===== src/rtl/alu_pkg.sv =====
// Shared constants for the 6-bit ALU: width, opcode encodings and flag bit positions.
package alu_pkg;

  localparam int ALU_WIDTH = 6;

  localparam logic [1:0] OP_ADD = 2'b00;
  localparam logic [1:0] OP_SUB = 2'b01;
  localparam logic [1:0] OP_AND = 2'b10;
  localparam logic [1:0] OP_XOR = 2'b11;

  localparam int FLAG_Z = 0;
  localparam int FLAG_N = 1;
  localparam int FLAG_C = 2;
  localparam int FLAG_V = 3;

endpackage


===== src/rtl/alu_addsub.sv =====
// Shared adder for ADD and SUB: subtraction is A + ~B + 1 through the same carry chain.
module alu_addsub #(
  parameter int WIDTH = 6
) (
  input  logic [WIDTH-1:0] i_a,
  input  logic [WIDTH-1:0] i_b,
  input  logic             i_sub,
  output logic [WIDTH-1:0] o_sum,
  output logic             o_cout,
  output logic             o_ovf
);

  logic [WIDTH-1:0] w_b;
  logic [WIDTH:0]   w_full;

  assign w_b    = i_sub ? ~i_b : i_b;
  assign w_full = {1'b0, i_a} + {1'b0, w_b} + {{WIDTH{1'b0}}, i_sub};
  assign o_sum  = w_full[WIDTH-1:0];
  assign o_cout = w_full[WIDTH];
  // Same-sign addends (after B inversion) producing a differently signed sum.
  assign o_ovf  = (i_a[WIDTH-1] == w_b[WIDTH-1]) & (w_full[WIDTH-1] != i_a[WIDTH-1]);

endmodule


===== src/rtl/alu.sv =====
// Registered 6-bit signed ALU: opcode mux and flag generation feeding one output register stage.
module alu
  import alu_pkg::*;
#(
  parameter int WIDTH = ALU_WIDTH
) (
  input  logic                    i_clk,
  input  logic                    i_rst_n,
  input  logic signed [WIDTH-1:0] i_arg0,
  input  logic signed [WIDTH-1:0] i_arg1,
  input  logic [1:0]              i_oper,
  output logic signed [WIDTH-1:0] o_result,
  output logic [3:0]              o_flag
);

  logic             w_sub;
  logic [WIDTH-1:0] w_sum;
  logic             w_cout;
  logic             w_ovf;
  logic [WIDTH-1:0] w_result;
  logic             w_carry;
  logic             w_v;
  logic [3:0]       w_flag;
  logic [WIDTH-1:0] r_result;
  logic [3:0]       r_flag;

  assign w_sub = (i_oper == OP_SUB);

  alu_addsub #(.WIDTH(WIDTH)) u_addsub (
    .i_a    (i_arg0),
    .i_b    (i_arg1),
    .i_sub  (w_sub),
    .o_sum  (w_sum),
    .o_cout (w_cout),
    .o_ovf  (w_ovf)
  );

  // Opcode mux; for SUB the adder carry-out is the inverse of the borrow.
  always_comb begin
    w_result = {WIDTH{1'b0}};
    w_carry  = 1'b0;
    w_v      = 1'b0;
    case (i_oper)
      OP_ADD: begin
        w_result = w_sum;
        w_carry  = w_cout;
        w_v      = w_ovf;
      end
      OP_SUB: begin
        w_result = w_sum;
        w_carry  = ~w_cout;
        w_v      = w_ovf;
      end
      OP_AND: begin
        w_result = i_arg0 & i_arg1;
      end
      OP_XOR: begin
        w_result = i_arg0 ^ i_arg1;
      end
      default: begin
        w_result = {WIDTH{1'b0}};
      end
    endcase
  end

  // Flag vector assembly from the selected result.
  always_comb begin
    w_flag         = 4'b0000;
    w_flag[FLAG_Z] = (w_result == {WIDTH{1'b0}});
    w_flag[FLAG_N] = w_result[WIDTH-1];
    w_flag[FLAG_C] = w_carry;
    w_flag[FLAG_V] = w_v;
  end

  // Output register stage; reset clears flags to all-zero, including Z.
  always_ff @(posedge i_clk or negedge i_rst_n) begin
    if (!i_rst_n) begin
      r_result <= {WIDTH{1'b0}};
      r_flag   <= 4'b0000;
    end else begin
      r_result <= w_result;
      r_flag   <= w_flag;
    end
  end

  assign o_result = r_result;
  assign o_flag   = r_flag;

endmodule


===== config.mk =====
export PLATFORM = ihp-sg13g2
export DESIGN_NAME = alu
export DESIGN_NICKNAME = d
export VERILOG_FILES = /design/src/rtl/alu_pkg.sv /design/src/rtl/alu_addsub.sv /design/src/rtl/alu.sv
export SDC_FILE = /design/constraint.sdc
export NUM_CORES = 1
export LEC_CHECK = 0
export BUFFER_PORTS_ARGS = -buffer_cell sg13g2_buf_2
export CORE_MARGIN = 24
export CORE_UTILIZATION = 45
export CTS_CLUSTER_DIAMETER = 80
export DETAILED_ROUTE_END_ITERATION = 10
export PLACE_DENSITY = 0.75
export RECOVER_POWER = 100
export SETUP_SLACK_MARGIN = 0.05
export SLEW_MARGIN = 5
export SYNTH_ARGS = -nofsm -noshare
export SYNTH_HDL_FRONTEND = slang
export SYNTH_SLANG_ARGS = --single-unit

===== constraint.sdc =====
create_clock -name i_clk -period 1.77 [get_ports i_clk]
set_input_delay 0 -clock i_clk [delete_from_list [all_inputs] [get_ports i_clk]]
set_output_delay 0 -clock i_clk [all_outputs]
set_load 0.005 [all_outputs]

After elaboration in Yosys (flattened, before gate mapping)
Index checks and enable logic that the tools add are counted.
{"block": "word_totals", "memories": 0, "mem_bits_ro": 0, "inputBits": 16, "latchBits": 0, "word_cells": 21, "register_bits": 10, "mem_bits_rw": 0}
{"block": "op_classes", "multipliers": 0, "div": 0, "n_addsub": 2, "n_mux": 4, "order_cmp": 0, "n_eq_ne": 5, "bitwise_logic": 5, "shift": 0, "n_reduce_logical": 3}
{"cell": "$pmux 6 s3", "count": 1}
{"cell": "$add 6x6->7", "count": 1}
{"cell": "$add 7x1->7", "count": 1}
{"cell": "$and 6x6->6", "count": 1}
{"cell": "$logic_not 6->1", "count": 1}
{"cell": "$mux 6", "count": 1}
{"cell": "$not 6->6", "count": 1}
{"cell": "$xor 6x6->6", "count": 1}
{"cell": "$eq 2x2->1 const B", "count": 2}
{"cell": "$eq 2x1->1 const B", "count": 1}
{"cell": "$logic_not 2->1", "count": 1}
{"cell": "$pmux 1 s2", "count": 1}
{"cell": "$reduce_or 2->1", "count": 1}
{"cell": "$and 1x1->1", "count": 1}
{"cell": "$eq 1x1->1", "count": 1}
{"cell": "$mux 1", "count": 1}
{"cell": "$ne 1x1->1", "count": 1}
{"cell": "$not 1->1", "count": 1}

Depth between registers and ports, before layout
{"block": "logic_depth", "word_depth": 7, "ltp_mapped": 11, "ltp_nobuf": 8}

Hierarchy
Synthesis repeated with hierarchy kept, for this count alone.
{"block": "hier_totals", "cells_unflattened": 160, "area_unflattened_um2": 2108.2}
{"module": "alu_addsub", "seq_area_each_um2": 0.0, "cells_per_inst": 107, "area_per_inst_um2": 1170.2, "instances": 1}
{"module": "alu", "seq_area_each_um2": 440.9, "cells_per_inst": 53, "area_per_inst_um2": 938.0, "instances": 1}

Least setup slack after synthesis
OpenSTA, ideal clock, no wires.
{"block": "synth_path", "kind": "input -> register", "startpoint": "in i_oper[1]", "endpoint": "reg r_flag[0], in the netlist o_flag[0]", "path_buffers": 3, "t_required_ns": 1.631, "stages": 11, "setup_slack_ns": 0.480, "t_arrival_ns": 1.151, "cell_sequence": "buf_8 nand2b_2 buf_8 mux2_1 nand2_2 and4_1 or3_1 buf_8 nor4_2 a221oi_1 a221oi_1"}
{"block": "synth_via", "elab_chain_len": 6}
{"element": "from (decl)", "line": "alu.sv:11", "rtl": "input logic [1:0] i_oper,"}
{"element": "$eq 2x1->1", "line": "alu.sv:27, alu.sv:43"}
{"element": "$mux 6", "line": "alu_addsub.sv:16", "rtl": "assign w_b = i_sub ? ~i_b : i_b;"}
{"element": "$add 6x6->7", "line": "alu_addsub.sv:17", "rtl": "assign w_full = {1'b0, i_a} + {1'b0, w_b} + {{WIDTH{1'b0}}, i_sub};"}
{"element": "$add 7x1->7", "line": "alu_addsub.sv:17"}
{"element": "$pmux 6 s3 *", "line": "alu.sv:43", "rtl": "case (i_oper)"}
{"element": "$logic_not 6->1 *", "line": "alu.sv:69", "rtl": "w_flag[FLAG_Z] = (w_result == {WIDTH{1'b0}});"}
{"element": "named net w_flag[0]", "line": "alu.sv:23", "rtl": "logic [3:0] w_flag;"}
{"element": "to (signal assigned)", "line": "alu.sv:82", "rtl": "r_flag <= w_flag;"}
{"element": "to (decl)", "line": "alu.sv:25", "rtl": "logic [3:0] r_flag;"}
The timed path passes the listed nets; every way through them passes the cells marked *.

Worst setup path in the final report
{"block": "layout_path", "startpoint": "in i_oper[0]", "endpoint": "reg r_flag[0], in the netlist o_flag[0]"}
The elaborated chain is that of the path after synthesis.

==> impl_metrics.yaml <==
critical_path:
  worst-path-max-fanout: 7
  path_buf_inv: 2
  arrival_ns: 1.47
  cp-end-kind: "flop"
  slowest_stage: "nand2b_1"
  cpPeakStageDelay_ns: 0.23
  crit_path_frequent_cell: "a221oi_1"
  cp_cell_sequence: "buf_2, nand2b_1, buf_1, mux2_1, and2_1, a221oi_1, nand2_1, nor2_1, a221oi_1, a221oi_1"
  cp-start-kind: "primary input"
  required_ns: 1.79
  startpoint: "i_oper[0]"
  cpLargestDelayFamily: "simple AND/OR/NAND/NOR gates"
  critical_path_class: "primary input to flop"
cts:
  cts_sinks: 9
  clockRootBuffer: "buf_2"
  holdBufCountCts: 0
  post-cts-setup-buffer-count: 0
  post_cts_resized: 0
  h-tree-depth: 1
  cts_buffers: 3
  path_clk_slew_ns: 0.05
  cts_tree: "done"
  cts.path.max_buffers: 2
logic_synthesis:
  synth-seq-cells: 9
  synth.distinct_cells: 34
  syn_inst: 173
  yosysWarnings: 1
  synth_top_area_share_pct: 20.4
  yosysSeqAreaShare_pct: 20.4
  synth_ff_type: "dfrbpq_1"
  synthTopCellsByArea: "dfrbpq_1 (20%), mux2_1 (6.7%), xnor2_1 (6.0%), a21oi_1 (5.5%), nand2_1 (5.0%)"
  synth_area_mm2: 0.00216
  synth.largest_area_cell: "dfrbpq_1"
  avgSynthCellArea_um2: 12.5
  synth_nets: 189
cells_and_area:
  num-nets-final: 218
  final_cell_mix: "buf_1 (24), nor2_1 (16), nand2_1 (16), buf_2 (16), a21oi_1 (13)"
  syn2layout_area_growth_pct: 6.96
  drive_gt1_share_pct: 9.95
  diodes: 0
  final_cell_area_mm2: 0.00231
  fin_cells: 201
  layout_commonest_cell: "buf_1"
floorplan:
  core_area_mm2: 0.00444
  n_tap_cell: 0
  top_level_ports: 26
  fp-row-count: 17
  start_util_pct: 48.7
  dieHeight_um: 117
  die_w_um: 117
  die-area_mm2: 0.0138
worst_hold_path:
  worstHoldPathCells: 3
  min_to: "o_result[1]$_DFF_PN0_"
  min-delay-start: "i_arg1[0]"
  hold_path_class: "primary input to flop"
timing:
  final-hold-violation-count: 0
  clock.fmax_mhz: 691
  setup_viol: 0
  maxSlewHeadroom_pct: 90.3
  drv_fanout: 0
  period_share_pct: 81.8
  post-route-min-period_ns: 1.45
  tightest_slew_ns: 0.243
  final-max-slew-violation-count: 0
  rsz0062_at_grt: "no"
  setup-tns-final_ns: 0
detailed_routing:
  vias_per_cell: 6.24
  remaining_drc_errors: 0
  wl_per_cell_um: 21.1
  first_pass_iters: 4
  drt_iter0_drc: 152
  wl_metal4_um: 132
  wl_metal2_mm: 2.23
  ant_nets: 0
  metal3_length_mm: 1.87
  wirelength_mm: 4.24
  num_vias: 1254
global_routing:
  grt_remaining_overflow: 0
  grt_pass1_wl_mm: 6.84
  grt_use_total_pct: 4.17
  antenna_found_initial: 0
  grt_pass1_vias: 1201
  grt_start_max_net_pins: 9
pwr:
  power_leakage_nw: 136
  ir_drop_v: 0.00127
  totalPowerFinal_mw: 0.588
  power_density_mw_per_mm2: 254
placed_design:
  dp_hpwl_mm: 3.60
  dpl_cell_area_mm2: 0.00232
  dp.cells: 197
  numPortBuffers: 25
  globalplace.congestion: 0.533
status:
  outcome: "finished clean"
job:
  drv_cap: 0
Yosys cell counts, types with 4 or more instances:
master and instances:
xnor2_1 9, inv_1 8, a221oi_1 4, a22oi_1 8, a21o_1 7, and2_1 7
a21oi_1 13, buf_1 8, nor3_1 5, nor2_1 15, mux2_1 8, dfrbpq_1 9
nand3_1 7, nand2_1 15, buf_8 4, o21ai_1 11, nor2b_1 6
cell type report:
class,instances,area [µm²]
clock buffers,3,27.2
clock inverters,1,5.44
fillers,293,2130
inverters,8,43.5
multi-input cells,143,1500
flip-flops and latches,9,441
repair buffers,37,292
sequential cells by signal, summed over array words and instances, names as in the netlist:
signal    flops
o_result      5
o_flag        4
metal layers:
metal / share of wire [%] / track usage (%) / up-vias
Metal1: - / - / 669
Metal4: 3.1 / 0 / 0
Metal2: 53 / 10.9 / 557
Metal3: 44 / 6.30 / 28
Metal5: 0 / 0 / -
where the power goes:
part	internal, mW	total [mW]	switching, mW
Combinational	0.0897	0.204	0.115
Sequential	0.304	0.308	0.00310
Clock	0.0352	0.0762	0.0408
Total	0.429	0.588	0.159
metrics by stage:
step	hold slack (ns)	setup slack, ns	utilization (%)
3_5_place_dp	0.205	0.283	52.1
5_1_grt	0.0935	0.205	52.1
3_3_place_gp	0.202	0.363	52.1
2_1_floorplan	0.0970	0.480	-
4_1_cts	0.0385	0.447	52.9
6_report	0.0736	0.323	52.1
cells by family after synthesis:
family / count (synthesis) / synth area share (%)
compound gates: 43 / 20.9
xor+xnor: 12 / 8.05
buf+inv: 21 / 9.48
flops: 9 / 20.4
mux: 8 / 6.71
simple gates: 80 / 34.5
worst max path at each step:
| stage | to | slack, ns | cells after the start |
|---|---|---|---|
| 6_report | o_flag[0]$_DFF_PN0_ | 0.32 | 10 |
| 3_3_place_gp | o_flag[0]$_DFF_PN0_ | 0.36 | 10 |
| 5_1_grt | o_flag[0]$_DFF_PN0_ | 0.21 | 10 |
| 4_1_cts | o_flag[0]$_DFF_PN0_ | 0.45 | 10 |
| 2_1_floorplan | o_flag[0]$_DFF_PN0_ | 0.48 | 11 |
| 3_5_place_dp | o_flag[0]$_DFF_PN0_ | 0.28 | 10 |
Power figures use the tool's default switching activity.
